This run uses the ASAP7 PDK with modified .lib files. The gates' delay, capacitance and power values were changed, so the results differ from those of the original ASAP7. The other PDK files (.lef, .gds, wire RC) are unchanged.

### src/rtl/core_pkg.sv
// Shared definitions for the RV32 core front end: fetch FSM states and the
// canonical NOP (addi x0,x0,0) used to reset pipeline registers.
package core_pkg;
  localparam int          XLEN_DEF = 32;
  localparam logic [31:0] NOP_INST = 32'h0000_0013;

  typedef enum logic [1:0] {
    ST_REQ,
    ST_WAIT,
    ST_HOLD,
    ST_DROP
  } fetch_state_e;
endpackage

### src/rtl/ifid_reg.sv
// IF/ID pipeline register. Priority: flush > load > stall-hold > drain.
import core_pkg::*;

module ifid_reg #(
  parameter int XLEN = XLEN_DEF
) (
  input  logic            clk,
  input  logic            rst,
  input  logic            i_flush,
  input  logic            i_load,
  input  logic            i_stall,
  input  logic [XLEN-1:0] i_pc,
  input  logic [31:0]     i_inst,
  output logic            o_valid,
  output logic [XLEN-1:0] o_pc,
  output logic [31:0]     o_inst
);
  logic            r_valid;
  logic [XLEN-1:0] r_pc;
  logic [31:0]     r_inst;

  // A load overrides stall: the caller only loads when the slot is free or drained.
  always_ff @(posedge clk) begin
    if (rst) begin
      r_valid <= 1'b0;
      r_pc    <= '0;
      r_inst  <= NOP_INST;
    end else if (i_flush) begin
      r_valid <= 1'b0;
    end else if (i_load) begin
      r_valid <= 1'b1;
      r_pc    <= i_pc;
      r_inst  <= i_inst;
    end else if (!i_stall) begin
      r_valid <= 1'b0;
    end
  end

  assign o_valid = r_valid;
  assign o_pc    = r_pc;
  assign o_inst  = r_inst;
endmodule

### src/rtl/fetch_stage.sv
// Instruction fetch: PC, single-outstanding imem requester, one-entry hold
// buffer for decode stalls, and redirect flush handling.
import core_pkg::*;

module fetch_stage #(
  parameter int              XLEN     = XLEN_DEF,
  parameter logic [XLEN-1:0] RESET_PC = '0
) (
  input  logic            clk,
  input  logic            rst,
  output logic            imem_req,
  output logic [XLEN-1:0] imem_addr,
  input  logic [31:0]     imem_rdata,
  input  logic            imem_rvalid,
  input  logic            redirect_valid,
  input  logic [XLEN-1:0] redirect_pc,
  input  logic            stall,
  output logic            ifid_valid,
  output logic [XLEN-1:0] ifid_pc,
  output logic [XLEN-1:0] ifid_pc4,
  output logic [31:0]     ifid_inst
);
  fetch_state_e    r_state, w_state_nxt;
  logic [XLEN-1:0] r_pc, w_pc_nxt, w_pc4, w_redir_pc;
  logic [XLEN-1:0] r_hold_pc;
  logic [31:0]     r_hold_inst;
  logic            w_req, w_load, w_hold_cap;
  logic [XLEN-1:0] w_addr, w_load_pc;
  logic [31:0]     w_load_inst;
  logic [1:0]      w_unused_redir;

  assign w_pc4          = r_pc + XLEN'(4);
  assign w_redir_pc     = {redirect_pc[XLEN-1:2], 2'b00};
  assign w_unused_redir = redirect_pc[1:0];

  always_comb begin
    w_state_nxt = r_state;
    w_pc_nxt    = r_pc;
    w_req       = 1'b0;
    w_addr      = r_pc;
    w_load      = 1'b0;
    w_load_pc   = r_pc;
    w_load_inst = imem_rdata;
    w_hold_cap  = 1'b0;
    unique case (r_state)
      ST_REQ: begin
        if (redirect_valid) begin
          w_pc_nxt = w_redir_pc;
        end else begin
          w_req       = 1'b1;
          w_state_nxt = ST_WAIT;
        end
      end
      ST_WAIT: begin
        if (redirect_valid) begin
          w_pc_nxt    = w_redir_pc;
          w_state_nxt = imem_rvalid ? ST_REQ : ST_DROP;
        end else if (imem_rvalid) begin
          w_pc_nxt = w_pc4;
          // Back-to-back: next request leaves in the same cycle the response lands.
          if (!ifid_valid || !stall) begin
            w_load = 1'b1;
            w_req  = 1'b1;
            w_addr = w_pc4;
          end else begin
            w_hold_cap  = 1'b1;
            w_state_nxt = ST_HOLD;
          end
        end
      end
      ST_HOLD: begin
        if (redirect_valid) begin
          w_pc_nxt    = w_redir_pc;
          w_state_nxt = ST_REQ;
        end else if (!stall) begin
          w_load      = 1'b1;
          w_load_pc   = r_hold_pc;
          w_load_inst = r_hold_inst;
          w_state_nxt = ST_REQ;
        end
      end
      ST_DROP: begin
        if (redirect_valid) w_pc_nxt = w_redir_pc;
        if (imem_rvalid)    w_state_nxt = ST_REQ;
      end
      default: w_state_nxt = ST_REQ;
    endcase
  end

  always_ff @(posedge clk) begin
    if (rst) begin
      r_state     <= ST_REQ;
      r_pc        <= {RESET_PC[XLEN-1:2], 2'b00};
      r_hold_pc   <= '0;
      r_hold_inst <= NOP_INST;
    end else begin
      r_state <= w_state_nxt;
      r_pc    <= w_pc_nxt;
      if (w_hold_cap) begin
        r_hold_pc   <= r_pc;
        r_hold_inst <= imem_rdata;
      end
    end
  end

  assign imem_req  = w_req && !rst;
  assign imem_addr = w_addr;

  ifid_reg #(.XLEN(XLEN)) u_ifid (
    .clk     (clk),
    .rst     (rst),
    .i_flush (redirect_valid),
    .i_load  (w_load),
    .i_stall (stall),
    .i_pc    (w_load_pc),
    .i_inst  (w_load_inst),
    .o_valid (ifid_valid),
    .o_pc    (ifid_pc),
    .o_inst  (ifid_inst)
  );

  assign ifid_pc4 = ifid_pc + XLEN'(4);
endmodule

### config.mk
export PLATFORM = asap7
export DESIGN_NAME = fetch_stage
export DESIGN_NICKNAME = d
export VERILOG_FILES = /design/src/rtl/core_pkg.sv /design/src/rtl/ifid_reg.sv /design/src/rtl/fetch_stage.sv
export SDC_FILE = /design/constraint.sdc
export NUM_CORES = 1
export LEC_CHECK = 0
export ABC_AREA = 1
export BC_NLDM_LIB_FILES = /design/modified/asap7sc7p5t_AO_RVT_FF_nldm_211120.lib /design/modified/asap7sc7p5t_INVBUF_RVT_FF_nldm_220122.lib /design/modified/asap7sc7p5t_OA_RVT_FF_nldm_211120.lib /design/modified/asap7sc7p5t_SIMPLE_RVT_FF_nldm_211120.lib /design/modified/asap7sc7p5t_SEQ_RVT_FF_nldm_220123.lib
export BUFFER_PORTS_ARGS = -buffer_cell BUFx2_ASAP7_75t_R
export CORE_AREA = 1 1 19.6 16.1
export CORNER = BC
export DETAILED_ROUTE_END_ITERATION = 8
export DIE_AREA = 0 0 20.6 17.1
export GPL_ROUTABILITY_DRIVEN = 0
export PLACE_DENSITY = 0.77
export SETUP_SLACK_MARGIN = 15.0
export SYNTH_ARGS = -nofsm -noshare
export SYNTH_HDL_FRONTEND = slang
export SYNTH_SLANG_ARGS = --single-unit
### constraint.sdc
# times in ps, capacitances in fF
create_clock -name clk -period 390 [get_ports clk]
set_input_delay 117 -clock clk [delete_from_list [all_inputs] [get_ports clk]]
set_output_delay 117 -clock clk [all_outputs]
set_load 1 [all_outputs]
### asap7_excerpts/config.mk
# Excerpt of asap7/config.mk
# A value set with ?= is a default, which the design's own settings replace.
export DONT_USE_CELLS          = *x1p*_ASAP7* *xp*_ASAP7*
export DONT_USE_CELLS          += SDF* ICG*
export IO_PLACER_H             ?= M4
export IO_PLACER_V             ?= M5
export PLACE_DENSITY ?= 0.60
export MIN_ROUTING_LAYER       ?= M2
export MIN_CLK_ROUTING_LAYER   ?= M4
export MAX_ROUTING_LAYER       ?= M7
### asap7_excerpts/tech.lef
# Excerpt of asap7/lef/asap7_tech_1x_201209.lef
LAYER M2
  TYPE ROUTING ;
  DIRECTION HORIZONTAL ;
  WIDTH 0.018 ;
  PITCH 0.045 0.036 ;
END M2
LAYER M3
  TYPE ROUTING ;
  DIRECTION VERTICAL ;
  PITCH 0.036 ;
  WIDTH 0.018 ;
END M3
LAYER M4
  TYPE ROUTING ;
  DIRECTION HORIZONTAL ;
  PITCH 0.048 ;
  WIDTH 0.024 ;
END M4
LAYER M5
  TYPE ROUTING ;
  DIRECTION VERTICAL ;
  PITCH 0.048 ;
  WIDTH 0.024 ;
END M5
LAYER M6
  TYPE ROUTING ;
  DIRECTION HORIZONTAL ;
  PITCH 0.064 ;
  WIDTH 0.032 ;
END M6
LAYER M7
  TYPE ROUTING ;
  DIRECTION VERTICAL ;
  PITCH 0.064 ;
  WIDTH 0.032 ;
  TYPE ROUTING ;
  DIRECTION VERTICAL ;
END M7
# Excerpt of asap7/lef/asap7sc7p5t_28_R_1x_220121a.lef
SITE asap7sc7p5t
  CLASS CORE ;
  SIZE 0.054 BY 0.270 ;
END asap7sc7p5t
### asap7_excerpts/setRC.tcl
# Excerpt of asap7/setRC.tcl
# kohm/um and fF/um, for estimates until the routed wires are extracted.
set_layer_rc -layer M2 -resistance 4.62311E-02 -capacitance 1.84542E-01
set_layer_rc -layer M3 -resistance 3.63251E-02 -capacitance 1.53955E-01
set_layer_rc -layer M4 -resistance 2.03083E-02 -capacitance 1.89434E-01
set_layer_rc -layer M5 -resistance 1.93005E-02 -capacitance 1.71593E-01
set_layer_rc -layer M6 -resistance 1.18619E-02 -capacitance 1.76146E-01
set_layer_rc -layer M7 -resistance 1.25311E-02 -capacitance 1.47030E-01
set_wire_rc -signal -resistance 3.23151E-02 -capacitance 1.73323E-01
set_wire_rc -clock -resistance 5.13971E-02 -capacitance 1.44549E-01
### asap7_excerpts/modified/cells.lib
/* modified .lib (not the original values) */
/* An excerpt, not the whole library; the values are the modified ones that the flow read. It holds,
   for a selection of cell families, the type with the most total area after synthesis of run 1.
   Some cells of the worst setup path after layout of run 1 are included. Some of that path's arcs
   have their delay table, with only the index points near the path's slews and loads. Where several
   tables fit an arc's edges, the slowest sets its delay; tables that set no delay on this path are
   left out. Further tables are examples, with their first few index points only. Units and nominal
   conditions, the same in each file, are given once. Other cells, attributes and tables are
   omitted. */
/* /design/modified/asap7sc7p5t_AO_RVT_FF_nldm_211120.lib (modified) */
library (asap7sc7p5t_AO_RVT_FF_nldm_211120) {
  delay_model : table_lookup;
  capacitive_load_unit (1,ff);
  leakage_power_unit : "1pW";
  time_unit : "1ps";
  voltage_unit : "1V";
  input_threshold_pct_fall : 50;
  input_threshold_pct_rise : 50;
  nom_voltage : 0.77;
  output_threshold_pct_fall : 50;
  output_threshold_pct_rise : 50;
  slew_lower_threshold_pct_fall : 10;
  slew_lower_threshold_pct_rise : 10;
  slew_upper_threshold_pct_fall : 90;
  slew_upper_threshold_pct_rise : 90;
  lu_table_template (delay_template_7x7_x1) {
    variable_1 : input_net_transition;
    variable_2 : total_output_net_capacitance;
  }
  power_lut_template (power_template_7x7_x1) {
    variable_1 : input_transition_time;
    variable_2 : total_output_net_capacitance;
  }
  cell (AOI21x1_ASAP7_75t_R) {
    area : 0.11664;
    leakage_power () {
      value : 113.918;
    }
    pin (Y) {
      direction : output;
      function : "(!A1 * !B) + (!A2 * !B)";
      max_capacitance : 23.04;
      timing () {
        related_pin : "B";
        timing_sense : negative_unate;
        timing_type : combinational;
        when : "(A1 * !A2)";
        cell_rise (delay_template_7x7_x1) {
          index_1 ("5, 10, 20");
          index_2 ("0.36, 0.72, 1.44");
          values ( \
            "4.93668, 5.68069, 7.10272", \
            "6.03752, 6.78344, 8.22195", \
            "7.58767, 8.58323, 10.391" \
          );
        }
      }
      internal_power () {
        related_pin : "B";
        when : "(!A1 * !A2)";
        rise_power (power_template_7x7_x1) {
          index_1 ("5, 10");
          index_2 ("0.36, 0.72, 1.44");
          values ( \
            "0.181888, 0.184566, 0.187349", \
            "0.178827, 0.180313, 0.182934" \
          );
        }
      }
    }
    pin (A1) {
      direction : input;
      capacitance : 1.2026;
    }
    pin (A2) {
      direction : input;
      capacitance : 1.05708;
    }
    pin (B) {
      direction : input;
      capacitance : 1.20437;
    }
  }
}
/* /design/modified/asap7sc7p5t_INVBUF_RVT_FF_nldm_220122.lib (modified) */
library (asap7sc7p5t_INVBUF_RVT_FF_nldm_211120) {
  lu_table_template (delay_template_7x7_x1) {
    variable_1 : input_net_transition;
    variable_2 : total_output_net_capacitance;
  }
  cell (BUFx2_ASAP7_75t_R) {
    area : 0.0729;
    leakage_power () {
      value : 114.812;
    }
    pin (Y) {
      direction : output;
      function : "A";
      max_capacitance : 92.16;
      timing () {
        related_pin : "A";
        timing_sense : positive_unate;
        timing_type : combinational;
        cell_fall (delay_template_7x7_x1) {
          index_1 ("5, 10");
          index_2 ("5.76, 11.52");
          values ( \
            "19.8094, 26.8903", \
            "21.4519, 28.5306" \
          );
        }
      }
    }
    pin (A) {
      direction : input;
      capacitance : 0.444322;
    }
  }
  cell (INVx1_ASAP7_75t_R) {
    area : 0.04374;
    leakage_power () {
      value : 43.3795;
    }
    pin (Y) {
      direction : output;
      function : "!A";
      max_capacitance : 46.08;
      timing () {
        related_pin : "A";
        timing_sense : negative_unate;
        timing_type : combinational;
        cell_rise (delay_template_7x7_x1) {
          index_1 ("5, 10, 20");
          index_2 ("0.72, 1.44, 2.88");
          values ( \
            "3.4492, 4.76071, 7.32886", \
            "4.43076, 5.87751, 8.43409", \
            "5.81985, 7.74158, 10.7698" \
          );
        }
      }
    }
    pin (A) {
      direction : input;
      capacitance : 0.60167;
    }
  }
}
/* /design/modified/asap7sc7p5t_OA_RVT_FF_nldm_211120.lib (modified) */
library (asap7sc7p5t_OA_RVT_FF_nldm_211120) {
  lu_table_template (delay_template_7x7_x1) {
    variable_1 : input_net_transition;
    variable_2 : total_output_net_capacitance;
  }
  power_lut_template (power_template_7x7_x1) {
    variable_1 : input_transition_time;
    variable_2 : total_output_net_capacitance;
  }
  cell (OA21x2_ASAP7_75t_R) {
    area : 0.10206;
    leakage_power () {
      value : 208.372;
    }
    pin (Y) {
      direction : output;
      function : "(A1 * B) + (A2 * B)";
      max_capacitance : 92.16;
      timing () {
        related_pin : "A1";
        timing_sense : positive_unate;
        timing_type : combinational;
        cell_rise (delay_template_7x7_x1) {
          index_1 ("5, 10, 20");
          index_2 ("1.44, 2.88");
          values ( \
            "12.4663, 14.4833", \
            "13.6311, 15.6486", \
            "15.8645, 17.8612" \
          );
        }
      }
      internal_power () {
        related_pin : "B";
        when : "(!A1 * A2)";
        rise_power (power_template_7x7_x1) {
          index_1 ("5, 10, 20");
          index_2 ("1.44, 2.88, 5.76");
          values ( \
            "0.121605, 0.127233, 0.133504", \
            "0.118301, 0.123555, 0.130159", \
            "0.115637, 0.119397, 0.121713" \
          );
        }
      }
    }
    pin (A1) {
      direction : input;
      capacitance : 0.680193;
    }
    pin (A2) {
      direction : input;
      capacitance : 0.713339;
    }
    pin (B) {
      direction : input;
      capacitance : 0.699953;
    }
  }
}
/* /design/modified/asap7sc7p5t_SIMPLE_RVT_FF_nldm_211120.lib (modified) */
library (asap7sc7p5t_SIMPLE_RVT_FF_nldm_250407) {
  lu_table_template (delay_template_7x7) {
    variable_1 : input_net_transition;
    variable_2 : total_output_net_capacitance;
  }
  cell (AND2x2_ASAP7_75t_R) {
    area : 0.08748;
    cell_leakage_power : 186.435;
    leakage_power () {
      value : 186.435;
    }
    pin (Y) {
      direction : output;
      function : "(A * B)";
      max_capacitance : 92.16;
      timing () {
        related_pin : "B";
        timing_sense : positive_unate;
        timing_type : combinational;
        cell_fall (delay_template_7x7) {
          index_1 ("40, 80, 160");
          index_2 ("1.44, 2.88");
          values ( \
            "21.6932, 23.8727", \
            "27.9496, 30.2983", \
            "36.924, 39.5657" \
          );
        }
      }
    }
    pin (A) {
      direction : input;
      capacitance : 0.52594;
    }
    pin (B) {
      direction : input;
      capacitance : 0.53662;
    }
  }
  cell (NAND2x1_ASAP7_75t_R) {
    area : 0.08748;
    cell_leakage_power : 107.344;
    leakage_power () {
      value : 107.344;
    }
    pin (Y) {
      direction : output;
      function : "(!A) + (!B)";
      max_capacitance : 46.08;
    }
    pin (A) {
      direction : input;
      capacitance : 0.830815;
    }
    pin (B) {
      direction : input;
      capacitance : 0.832023;
    }
  }
  cell (NAND2x2_ASAP7_75t_R) {
    area : 0.1458;
    pin (Y) {
      direction : output;
      function : "(!A) + (!B)";
      max_capacitance : 92.16;
      timing () {
        related_pin : "A";
        timing_sense : negative_unate;
        timing_type : combinational;
        cell_rise (delay_template_7x7) {
          index_1 ("10, 20");
          index_2 ("2.88, 5.76");
          values ( \
            "12.6301, 17.0051", \
            "16.2669, 20.8313" \
          );
        }
      }
    }
    pin (A) {
      direction : input;
      capacitance : 1.6163;
    }
    pin (B) {
      direction : input;
      capacitance : 1.71076;
    }
  }
  cell (NOR2x1_ASAP7_75t_R) {
    area : 0.08748;
    cell_leakage_power : 70.6443;
    leakage_power () {
      value : 70.6443;
    }
    pin (Y) {
      direction : output;
      function : "(!A * !B)";
      max_capacitance : 46.08;
    }
    pin (A) {
      direction : input;
      capacitance : 1.05676;
    }
    pin (B) {
      direction : input;
      capacitance : 1.07106;
    }
  }
  cell (NOR2x2_ASAP7_75t_R) {
    area : 0.1458;
    pin (Y) {
      direction : output;
      function : "(!A * !B)";
      max_capacitance : 92.16;
      timing () {
        related_pin : "B";
        timing_sense : negative_unate;
        timing_type : combinational;
        cell_fall (delay_template_7x7) {
          index_1 ("5, 10, 20, 40");
          index_2 ("5.76, 11.52, 23.04");
          values ( \
            "9.84949, 15.8208, 27.6534", \
            "11.1864, 17.1996, 29.0597", \
            "13.8572, 19.9575, 31.8581", \
            "17.717, 25.2768, 37.5022" \
          );
        }
      }
    }
    pin (A) {
      direction : input;
      capacitance : 2.04506;
    }
    pin (B) {
      direction : input;
      capacitance : 2.15978;
    }
  }
  cell (OR4x1_ASAP7_75t_R) {
    area : 0.10206;
    cell_leakage_power : 92.8745;
    leakage_power () {
      value : 92.8745;
    }
    pin (Y) {
      direction : output;
      function : "(A) + (B) + (C) + (D)";
      max_capacitance : 46.08;
      timing () {
        related_pin : "A";
        timing_sense : positive_unate;
        timing_type : combinational;
        cell_rise (delay_template_7x7) {
          index_1 ("5, 10, 20");
          index_2 ("0.72, 1.44, 2.88");
          values ( \
            "6.64561, 8.01775, 10.5911", \
            "7.59515, 8.96894, 11.5498", \
            "8.90406, 10.3052, 12.9081" \
          );
        }
      }
    }
    pin (A) {
      direction : input;
      capacitance : 0.716054;
    }
    pin (B) {
      direction : input;
      capacitance : 0.668873;
    }
    pin (C) {
      direction : input;
      capacitance : 0.667444;
    }
    pin (D) {
      direction : input;
      capacitance : 0.687183;
    }
  }
  cell (TIELOx1_ASAP7_75t_R) {
    area : 0.04374;
    cell_leakage_power : 1.52608;
    leakage_power () {
      value : 1.52608;
    }
    pin (L) {
      direction : output;
      function : "0";
    }
  }
  cell (XOR2x2_ASAP7_75t_R) {
    area : 0.16038;
    cell_leakage_power : 189.264;
    leakage_power () {
      value : 189.264;
    }
    pin (Y) {
      direction : output;
      function : "(A * !B) + (!A * B)";
      max_capacitance : 92.16;
      timing () {
        related_pin : "A";
        timing_sense : non_unate;
        timing_type : combinational;
        cell_rise (delay_template_7x7) {
          index_1 ("5, 10, 20");
          index_2 ("1.44, 2.88");
          values ( \
            "18.3073, 20.3562", \
            "19.4702, 21.5224", \
            "21.4927, 23.5466" \
          );
        }
      }
    }
    pin (A) {
      direction : input;
      capacitance : 1.10537;
    }
    pin (B) {
      direction : input;
      capacitance : 1.20073;
    }
  }
}
/* /design/modified/asap7sc7p5t_SEQ_RVT_FF_nldm_220123.lib (modified) */
library (asap7sc7p5t_SEQ_RVT_FF_nldm_220123) {
  lu_table_template (delay_template_7x7) {
    variable_1 : input_net_transition;
    variable_2 : total_output_net_capacitance;
  }
  power_lut_template (passive_power_template_7x1) {
    variable_1 : input_transition_time;
  }
  cell (DFFHQNx1_ASAP7_75t_R) {
    area : 0.2916;
    leakage_power () {
      value : 167.275;
    }
    pin (QN) {
      direction : output;
      function : "IQN";
      max_capacitance : 46.08;
      timing () {
        related_pin : "CLK";
        timing_sense : non_unate;
        timing_type : rising_edge;
        cell_rise (delay_template_7x7) {
          index_1 ("5, 10");
          index_2 ("0.72, 1.44, 2.88");
          values ( \
            "21.2656, 23.3643, 26.7957", \
            "22.2565, 24.3302, 27.7655" \
          );
        }
      }
    }
    pin (CLK) {
      direction : input;
      capacitance : 0.51679;
      internal_power () {
        when : "(!D * !QN)";
        fall_power (passive_power_template_7x1) {
          index_1 ("5, 10");
          values ( \
            "0.605849, 0.600958" \
          );
        }
      }
    }
    pin (D) {
      direction : input;
      capacitance : 0.615136;
    }
    ff (IQN,IQNN) {
      clocked_on : "CLK";
      next_state : "!D";
    }
  }
}
Results with the modified .lib:
---- Cells and area after synthesis of run 1, for the excerpt's cell types ----
instances and area
  cell type                      number  area of all instances (um^2)
  DFFHQNx1                       157     45.781
  AOI21x1                        143     16.680
  OA21x2                         83      8.471
  NAND2x1                        76      6.648
  XOR2x2                         38      6.094
  NOR2x1                         68      5.949
  BUFx2                          79      5.759
  INVx1                          127     5.555
  OR4x1                          31      3.164
  NOR2x2                         7       1.021
  AND2x2                         10      0.875
  NAND2x2                        3       0.437
  TIELOx1                        1       0.044
  types not in the excerpt (19)  305     30.224
  total                          1128    136.702

---- Worst setup path after layout of run 1, arc by arc ----
With extracted wires. A load is pins plus wire; the timer also models wire resistance, so a delay can differ from the table's value at that load.
start of the path
  path kind ............................... input to output
  input arrival ........................... 117.0 ps
arcs
  cell type  arc   edges       wire delay to the input (ps)  slew at the input (ps)  fanout  load (fF)  cell delay (ps)  arrival at the output (ps)
  BUFx2      A->Y  fall->fall  0.1                           0.4                     6       5.88       18.0             135.2
  NAND2x2    A->Y  fall->rise  0.7                           19.0                    2       3.04       16.1             151.9
  NOR2x2     B->Y  rise->fall  0.3                           18.2                    8       7.02       14.2             166.4
  BUFx3      A->Y  fall->fall  0.5                           22.8                    18      19.19      29.3             196.2
  AND2x2     B->Y  fall->fall  8.4                           47.0                    1       1.39       22.7             227.2
  AOI21x1    B->Y  fall->rise  0.2                           7.7                     1       0.62       6.1              233.4
  BUFx2      A->Y  rise->rise  0.0                           9.6                     1       1.18       14.1             247.5
end of the path
  arrival time ............................ 247.7 ps
  data required time ...................... 273.0 ps
  path slack .............................. 25.3 ps

Results with the modified .lib:
==> impl_metrics.yaml, run 1 <==
outcome:
  status: "complete, no violations"
detailed_routing:
  post_drt_via_cell_ratio: 7.539
  drcViolationCount: 0
  drt.antenna.violating_nets: 0
  m3RoutedLength_um: 1417
  detail_route.wl_per_cell_um: 2.254
  drt-total-wl_um: 3106
  wirelength_m2_um: 1211
  routed_length_on_m4_um: 371
  drt-initial-drc-count: 229
  routed-via-count: 10390
  first_pass_iters: 4
finish:
  layout.nets: 1325
  postLayoutCoreUtil_pct: 55.75
  antenna_cells: 0
  area_overhead_of_the_layout_relative_to_synthesis_pct: 12.18
  layout-drive-gt1-share_pct: 32.81
  final_cells: 1378
synthesis:
  netlist_area_sq_um: 136.7
  avg_inst_size_synth_sq_um: 0.1212
  synth_seq_area_share_pct: 33.49
  xor_xnor_portion_of_the_synthesized_cell_area_pct: 4.458
  ys_warn_count: 1
  ys_ff_latch: 157
  synth-adder-area-share_pct: 0
  yosysUniqueCellTypes: 32
  dominant_combinational_cell_family_by_area_after_synthesis: "compound AO/OA/AOI/OAI gates"
  yosys.area_share.simple_pct: 14.90
  synthesized_area_fraction_occupied_by_ao_oa_aoi_and_oai_cells_pct: 36.17
  post_synth_inst_count: 1128
worst_setup_path:
  crit_path_max_fanout: 18
  critical_path.reg2reg.endpoint: "u_ifid.o_inst[7]"
  timing.critical_path.slowest_stage_cell: "BUFx3"
  end_kind: "primary output"
  cell_count_of_the_worst_reg_to_reg_path: 11
  critPathLaunchType: "primary input"
  timing.rr.start: "r_state[1]"
  critical_path.cell_chain: "BUFx2 -> NAND2x2 -> NOR2x2 -> BUFx3 -> AND2x2 -> AOI21x1 -> BUFx2"
  required_ps: 273
  reg2reg_setup_slack_ps: 155
  crit_top_cell: "BUFx2"
  cp.arrival_ps: 248
  cp_slowest_stage_delay_ps: 29
  critPathKind: "primary input to primary output"
global_route:
  grt_first_pass_wirelength_um: 4803
  grt_pass1_vias: 9428
  grt_start_max_net_pins: 87
  global_route.usage.total_pct: 10.53
  grt-ovfl-total: 0
placed_design:
  dp.final_hpwl_um: 2217
  pre_cts_slack_ps: 30.48
  place.port_buffers: 190
  dp_cells: 1347
clock_network:
  maximum_buffer_depth_of_the_clock_tree: 2
  clock_latency_ps: 60
  cts-htree-levels: 4
  post_cts_hold_buffer_count: 0
  cts_tree: "done"
  tritoncts_sinks: 157
  path_clk_slew_ps: 13
  total_cts_buffers: 17
  buffer_type_at_the_clock_tree_root: "BUFx4"
sta:
  final.period_utilization_pct: 93.50
  rsz0062_at_grt: "no"
  setup_total_negative_slack_ps: 0
  finalHoldViolCount: 0
  fin_skew_ps: 3.852
  timing_max_transition_violations_final: 0
  fmax_ghz: 2.742
  finalWorstPathRequiredPeriod_ps: 364.7
  worst_slew_margin_relative_to_its_limit_pct: 52.74
  final_critical_path_setup_slack_ps: 25.35
  setup_failing_eps_final: 0
  worst_slew_pin_slew_ps: 151.2
worst_hold_path:
  worst_hold_startpoint: "r_hold_pc[19]"
  holdPathStages: 1
  worst_hold_path.endpoint: "r_hold_pc[19]"
  min-delay-path-class: "register to register"
job:
  cap_violations: 0
floorplan:
  initial_core_util_pct: 49.70
  die_height_um: 17.10
  floorplan.core_area_sq_um: 275.1
  core.rowCount: 55
  io_pins: 199
  die_x_um: 20.60
  fp.dieArea_sq_um: 352.3
pwr:
  p_leak_nw: 121.1
  vdd_ir_drop_max_mv: 3.950
  power.density_nw_per_um2: 12400
-- per-stage QoR --
step | area, sq um | hold slack (ps) | power (mW)
2_1_floorplan | 136.9 | 21.82 | 1.254
6_report | 153.4 | 22.58 | 1.902
3_3_place_gp | 147.3 | 22.26 | 1.401
5_1_grt | 153.4 | 22.94 | 1.967
4_1_cts | 153.2 | 22.68 | 1.907
3_5_place_dp | 147.3 | 22.56 | 1.408
-- critical path: cells and delay by family --
family                 cells  cell delay (ps)
AND/OR/NAND/NOR            3               53
AO/OA/AOI/OAI              1                6
buffers and inverters      3               61
-- how the worst max path moves through the flow --
stage | start | endpoint | slack [ps]
2_1_floorplan | redirect_valid | imem_addr[14] | 39
3_3_place_gp | imem_rvalid | imem_addr[22] | 29
3_5_place_dp | imem_rvalid | imem_addr[22] | 30
4_1_cts | r_pc[3] | imem_addr[30] | 21
5_1_grt | r_pc[2] | imem_addr[30] | 17
6_report | imem_rvalid | imem_addr[22] | 25
-- sequential cells by signal, summed over array words and instances, names as in the netlist --
name,cells
r_state,2
r_hold_inst,32
r_hold_pc,30
u_ifid.o_inst,32
u_ifid.o_pc,30
r_pc,30
u_ifid.o_valid,1
-- cells by family (layout without fill, tap and decap cells) --
logic type / after synthesis / after routing
DFF: 157 / 157
other: 1 / 6
buffers and inverters: 242 / 377
AOI/OAI and AO/OA: 474 / 474
xor gates and xnor gates: 38 / 38
and+or+nand+nor: 216 / 216
-- layout by cell type (no fill, tap or decap), types with 2 or more instances in the layout --
cell type	count
TIELOx1	6
NAND2x2	3
OR5x1	3
BUFx24	2
AND3x1	4
AND4x1	2
NOR2x2	7
BUFx10	16
INVx5	7
NOR2x1	68
NOR3x1	3
OR2x2	3
AO221x1	8
CKINVDCx5p33	2
AND2x2	10
INVx1	127
BUFx2	190
INVx2	3
BUFx6f	6
NAND2x1	76
OA21x2	83
AO31x2	3
XOR2x2	38
AOI21x1	143
BUFx3	20
INVx3	3
AO21x1	180
AO32x1	3
OAI21x1	39
DFFHQNx2	2
OR4x1	30
OR3x1	4
DFFHQNx1	155
OA211x2	14
-- cells in the mapped netlist, drive strengths merged --
| cell type | count | area (sq um) |
|---|---|---|
| AO21 | 180 | 15.75 |
| DFFHQN | 157 | 45.78 |
| AOI21 | 143 | 16.68 |
| INV | 131 | 5.803 |
| BUF | 111 | 9.171 |
| OA21 | 83 | 8.471 |
| NAND2 | 79 | 7.086 |
| NOR2 | 75 | 6.969 |
| OAI21 | 39 | 4.549 |
| XOR2 | 38 | 6.094 |
| OR4 | 31 | 3.164 |
| OA211 | 14 | 1.633 |
| AND2 | 10 | 0.8748 |
| AO221 | 8 | 1.166 |
| AND3 | 4 | 0.3499 |
| NOR3 | 4 | 0.6415 |
| OR3 | 4 | 0.3499 |
| AO31 | 3 | 0.6998 |
| AO32 | 3 | 0.3499 |
| OR2 | 3 | 0.2624 |
| OR5 | 3 | 0.3499 |
| AND4 | 2 | 0.2041 |
| AND5 | 1 | 0.1166 |
| OA22 | 1 | 0.1458 |
| TIELO | 1 | 0.04374 |
-- cell type report --
type	instances	area [sq um]
flip-flops and latches	157	45.81
tie cells	6	0.2624
clock buffers	20	4.330
inverters	131	5.803
well taps	110	3.208
fillers	1502	121.7
clock inverters	11	1.502
multi-input cells	728	76.05
repair buffers	215	16.39
-- report_power, final --
group | total (mW) | switching [mW] | internal, mW
Sequential | 0.732 | 0.106 | 0.626
Combinational | 0.660 | 0.403 | 0.257
Clock | 0.510 | 0.253 | 0.257
-- repair_timing --
item,4_1_cts,5_1_grt
hold endpoints to repair,0,0
endpoints found under the setup margin,0,6
setup buffers,0,0
gates resized for setup,0,4
-- routing by layer --
layer	track usage, %	vias to the layer above	share of wire [%]
M7	0	-	0
M2	24.84	5568	39
M3	19.65	675	46
M1	-	4004	-
M6	0	0	0
M5	3.040	0	3.4
M4	4.139	142	12
(Power assumes the default switching activity.)
==> inputs of run 2 (changes only) <==
--- a/config.mk
+++ b/config.mk
@@ -10,6 +10,6 @@
 export BUFFER_PORTS_ARGS = -buffer_cell BUFx2_ASAP7_75t_R
-export CORE_AREA = 1 1 19.6 16.1
+export CORE_AREA = 0.5 0.5 19.1 15.6
 export CORNER = BC
 export DETAILED_ROUTE_END_ITERATION = 8
-export DIE_AREA = 0 0 20.6 17.1
+export DIE_AREA = 0 0 19.6 16.1
 export GPL_ROUTABILITY_DRIVEN = 0
==> constraint.sdc (replaced) <==
# times in ps, capacitances in fF
create_clock -name clk -period 390 [get_ports clk]
set_input_delay 39 -clock clk [delete_from_list [all_inputs] [get_ports clk]]
set_output_delay 39 -clock clk [all_outputs]
set_load 1 [all_outputs]
Results with the modified .lib:
==> run 2 against run 1 <==
  * Via count grew 0.76%
  * Sequential share of layout area decreased by 0.38 points
  * Sequential power shrank 0.5%
  * Cell area rose by 1.2%
  * Clock power rose by 12%
  * First-iteration DRC count shrank 17%
  * Wire length decreased by 3.2%
  * Highest routed layer unchanged
==> impl_metrics.yaml, run 2 (synthesis gave the netlist of run 1 again) <==
job:
  cap_violations: 0
clock_network:
  path_clk_slew_ps: 13
  maximum_buffer_depth_of_the_clock_tree: 2
  total_cts_buffers: 17
  post_cts_resized: 0
  clock_latency_ps: 60
  cts_tree: "done"
  cts-htree-levels: 4
  tritoncts_sinks: 157
  buffer_type_at_the_clock_tree_root: "BUFx4"
sta:
  finalHoldViolCount: 0
  finalWorstPathRequiredPeriod_ps: 339.1
  worst_slew_pin_slew_ps: 255.4
  setup_failing_eps_final: 0
  rsz0062_at_grt: "no"
  fin_skew_ps: 4.914
  setup_total_negative_slack_ps: 0
  final.period_utilization_pct: 86.94
  fmax_ghz: 2.949
  timing_max_transition_violations_final: 0
  worst_slew_margin_relative_to_its_limit_pct: 20.18
worst_setup_path:
  crit_path_max_fanout: 20
  critPathKind: "register to primary output"
  end_kind: "primary output"
  timing.rr.start: "r_state[1]"
  critPathLaunchType: "register"
  cp.arrival_ps: 300
  critical_path.reg2reg.endpoint: "r_hold_inst[30]"
  reg2reg_setup_slack_ps: 84
  worstSetupStartpoint: "r_state[1]"
  worstSetupEndpoint: "imem_addr[16]"
  required_ps: 351
  cell_count_of_the_worst_reg_to_reg_path: 10
worst_hold_path:
  min-delay-path-class: "primary input to register"
  holdPathStages: 4
floorplan:
  die_height_um: 16.10
  core.rowCount: 55
  initial_core_util_pct: 49.70
  io_pins: 199
  fp.dieArea_sq_um: 315.6
  die_x_um: 19.60
  floorplan.core_area_sq_um: 275.1
pwr:
  power.density_nw_per_um2: 12610
  p_leak_nw: 121.8
  vdd_ir_drop_max_mv: 3.915
finish:
  layout-drive-gt1-share_pct: 33.64
  final_cell_mix: "BUFx2, AO21x1, DFFHQNx1"
  register_area_sq_um: 45.78
  area_overhead_of_the_layout_relative_to_synthesis_pct: 13.53
  layout.cells.most_common: "BUFx2"
  multi_input_area_sq_um: 75.90
  fillers: 1402
  antenna_cells: 0
  layout.nets: 1346
  final_cells: 1400
detailed_routing:
  detail_route.wl_per_cell_um: 2.147
  drt.antenna.violating_nets: 0
  first_pass_iters: 4
  post_drt_via_cell_ratio: 7.477
  drt-initial-drc-count: 190
  drcViolationCount: 0
  routed-via-count: 10470
  drt-total-wl_um: 3006
placed_design:
  dp_cells: 1331
  dp.final_hpwl_um: 2087
  place.port_buffers: 190
global_route:
  global_route.usage.total_pct: 11.56
  grt_pass1_vias: 9607
  grt_first_pass_wirelength_um: 4726
  grt_start_max_net_pins: 77
  grt-ovfl-total: 0
outcome:
  status: "complete, no violations"
## run 2: cell types whose count changed in the layout (fill, tap and decap cells not counted), sizes merged
| cell | delta |
|---|---|
| BUF | +24 |
| INV | -2 |
## run 2: worst max-delay path, cell delays in order (launching register included)
cell and delay (ps):
DFFHQNx1 32, INVx2 9, NOR2x2 8, INVx2 6
NOR2x2 17, NAND2x2 33, NOR2x2 29, INVx1 49
NOR2x1 17, AO21x1 15, BUFx2 14
## run 2: power breakdown
| group | total [mW] | switching, mW | leakage, nW | internal (mW) |
|---|---|---|---|---|
| Sequential | 0.728 | 0.103 | 28.3 | 0.625 |
| Clock | 0.573 | 0.255 | 7.95 | 0.318 |
| Combinational | 0.655 | 0.401 | 85.6 | 0.254 |
## run 2: through the flow
stage               util, %  instance area, sq um  hold WS, ps  worst slack (ps)  total power [mW]
finish                56.43                 155.2        2.568             50.94             1.957
global route          56.43                 155.2       0.1642             37.05             2.021
CTS                   56.24                 154.7       0.5837             53.35             1.957
detailed placement    53.00                 145.8        22.55             56.16             1.392
global placement      53.00                 145.8        22.30             59.20             1.385
floorplan                 -                 136.9        21.82             195.5             1.254
## run 2: cell type report
class	instances	area share, %
inverters	131	3.739
clock buffers	23	3.466
tie cells	6	0.1691
multi-input cells	728	48.91
well taps	110	2.067
repair buffers	236	11.28
flip-flops and latches	157	29.50
clock inverters	9	0.8737
## run 2: layer usage
layer / up-vias / track usage [%] / wire length, um
M7: - / 0 / 0
M6: 0 / 0 / 0
M5: 0 / 3.249 / 104
M4: 133 / 4.136 / 363
M3: 717 / 21.87 / 1389
M2: 5570 / 27.51 / 1149
M1: 4048 / - / -
## run 2: worst min-delay path by stage
stage	startpoint	endpoint	slack (ps)
floorplan	r_hold_pc[31]	r_hold_pc[31]	22
global placement	r_hold_pc[9]	r_hold_pc[9]	22
detailed placement	r_hold_pc[18]	r_hold_pc[18]	23
CTS	redirect_pc[26]	r_pc[26]	0.6
global route	imem_rdata[1]	r_hold_inst[1]	0.2
finish	redirect_pc[29]	r_pc[29]	3
## run 2: timing repair
item,in CTS,in global routing
setup buffers,0,0
hold buffers,30,7
endpoints found under the setup margin,0,0
hold endpoints to repair,30,7
==> inputs of run 3 (changes only) <==
GPL_TIMING_DRIVEN = 0   (was unset)
Results with the modified .lib:
==> run 3 against run 2 <==
  * Critical path depth is the same
  * Combinational power is 16% higher
  * Flip-flop and latch count is the same
  * Clock skew hardly changed
  * Clock-buffer cell count stayed put
  * Highest routed layer unchanged
  * Worst hold slack worse by 0.53 ps
==> impl_metrics.yaml, run 3 (synthesis gave the netlist of run 1 again) <==
worst_setup_path:
  crit_path_max_fanout: 10
  critPathLaunchType: "register"
  cp.arrival_ps: 252
  critPathKind: "register to primary output"
  end_kind: "primary output"
  required_ps: 351
finish:
  register_area_sq_um: 45.78
  layout-drive-gt1-share_pct: 38.15
  layout.nets: 1441
  final_cell_mix: "BUFx2, AO21x1, DFFHQNx1"
  postLayoutCoreUtil_pct: 58.82
  antenna_cells: 0
  fillers: 1458
  area_overhead_of_the_layout_relative_to_synthesis_pct: 18.36
  layout.cells.most_common: "BUFx2"
  multi_input_area_sq_um: 75.90
pwr:
  intPower_mw: 1.186
  vdd_ir_drop_max_mv: 4.531
  power.switching_fraction_pct: 39.27
  seq_power_share_pct: 34.8
  power.density_nw_per_um2: 12070
  p_leak_nw: 131.5
  switchingPower_mw: 0.7672
  share_comb_of_total_power_pct: 39.0
  power_frac_clock_pct: 26.2
sta:
  final.period_utilization_pct: 74.57
  final_critical_path_setup_slack_ps: 99.17
  timing_max_transition_violations_final: 0
  worst_slew_pin_slew_ps: 59.52
  setup_total_negative_slack_ps: 0
  setup_failing_eps_final: 0
  finalWorstPathRequiredPeriod_ps: 290.8
  finalHoldViolCount: 0
  worst_slew_margin_relative_to_its_limit_pct: 81.40
  fmax_ghz: 3.438
  fin_skew_ps: 4.957
  rsz0062_at_grt: "no"
clock_network:
  cts-htree-levels: 4
  total_cts_buffers: 17
  buffer_type_at_the_clock_tree_root: "BUFx4"
  path_clk_slew_ps: 13
  post_cts_resized: 0
  tritoncts_sinks: 157
  maximum_buffer_depth_of_the_clock_tree: 2
  cts_tree: "done"
  clock_latency_ps: 61
global_route:
  grt_start_max_net_pins: 17
  grt_pass1_vias: 9834
  layer_carrying_the_most_global_route_usage: "M2"
  grt.m2_usage_pct: 31.29
  gr-usage-m3_pct: 22.55
  use_m4_pct: 4.099
  grt-ovfl-total: 0
  global_route.usage.total_pct: 12.40
  grt_first_pass_wirelength_um: 4969
floorplan:
  die_height_um: 16.10
  floorplan.core_area_sq_um: 275.1
  die_x_um: 19.60
  core.rowCount: 55
  io_pins: 199
  initial_core_util_pct: 49.70
  fp.dieArea_sq_um: 315.6
detailed_routing:
  drt.antenna.violating_nets: 0
  first_pass_iters: 4
  drcViolationCount: 0
  routed-via-count: 10950
  drt-total-wl_um: 3242
  wirelength_m2_um: 1276
  drt-initial-drc-count: 204
  detail_route.wl_per_cell_um: 2.170
  m3RoutedLength_um: 1461
  routed_length_on_m4_um: 403
  post_drt_via_cell_ratio: 7.331
outcome:
  status: "complete, no violations"
worst_hold_path:
  min-delay-path-class: "primary input to register"
placed_design:
  place.port_buffers: 188
  pre_cts_slack_ps: 162.2
  dp.final_hpwl_um: 2494
job:
  cap_violations: 0
-- run 3: cell types whose count changed in the layout (fill, tap and decap cells not counted) --
cell	previous run	this run
BUFx4f	0	7
BUFx3	6	20
CKINVDCx5p33	2	1
BUFx6f	3	7
BUFx24	3	1
INVx5	7	4
INVx3	1	4
BUFx2	227	299
-- run 3: repair_timing --
| action | CTS | global route |
|---|---|---|
| hold buffers | 27 | 5 |
| setup buffers | 0 | 0 |
| setup endpoints to repair | 0 | 0 |
| hold endpoints to repair | 27 | 5 |
-- run 3: metrics by stage --
stage / hold WS (ps) / instances / total power [mW] / area, sq um
6_report: 2.035 / 1494 / 1.954 / 161.8
5_1_grt: 0.2575 / 1494 / 2.014 / 161.8
4_1_cts: 0.01401 / 1489 / 1.952 / 161.4
3_5_place_dp: 22.56 / 1431 / 1.449 / 153.8
3_3_place_gp: 22.22 / 1431 / 1.443 / 153.8
2_1_floorplan: 21.82 / 1133 / 1.254 / 136.9
-- run 3: layout make-up --
| cell class | instances | area share (%) |
|---|---|---|
| buffer | 111 | 5.668 |
| clock buffer | 23 | 2.893 |
| clock inverter | 8 | 0.5857 |
| inverter | 131 | 3.587 |
| multi-input combinational | 728 | 46.91 |
| sequential | 157 | 28.30 |
| tap | 110 | 1.983 |
| tie | 6 | 0.1622 |
| timing repair buffer | 220 | 9.913 |
-- run 3: power groups by stage --
| stage | Combinational, mW | Clock, mW | Sequential (mW) |
|---|---|---|---|
| floorplan | 0.567 | 0 | 0.687 |
| global placement | 0.748 | 0 | 0.695 |
| detailed placement | 0.753 | 0 | 0.696 |
| CTS | 0.761 | 0.512 | 0.680 |
| global route | 0.800 | 0.530 | 0.683 |
| finish | 0.762 | 0.513 | 0.679 |
-- run 3: final timing paths --
| path | cells after the start | startpoint | to | slack (ps) |
|---|---|---|---|---|
| setup / recovery | 10 | r_state[0] | imem_addr[15] | 99 |
| hold / removal | 4 | redirect_pc[30] | r_pc[30] | 2 |
| setup reg to reg | 10 | r_state[0] | u_ifid.o_inst[16] | 193 |
| hold reg to reg | 1 | r_hold_pc[18] | r_hold_pc[18] | 23 |
-- run 3: per-layer routing --
layer | vias up | part of all wire [%]
M2 | 5815 | 39
M6 | 0 | 0
M5 | 0 | 3.1
M3 | 761 | 45
M4 | 140 | 12
M1 | 4237 | -
M7 | - | 0
-- run 3: worst max-delay path, cell delays in order (launching register included) --
cell      delay, ps
DFFHQNx1         22
BUFx2            20
NOR2x2           12
INVx2             6
NOR2x2            7
NAND2x2          21
NOR2x2           23
BUFx3            30
NAND2x1          16
OA21x2           14
BUFx2            13
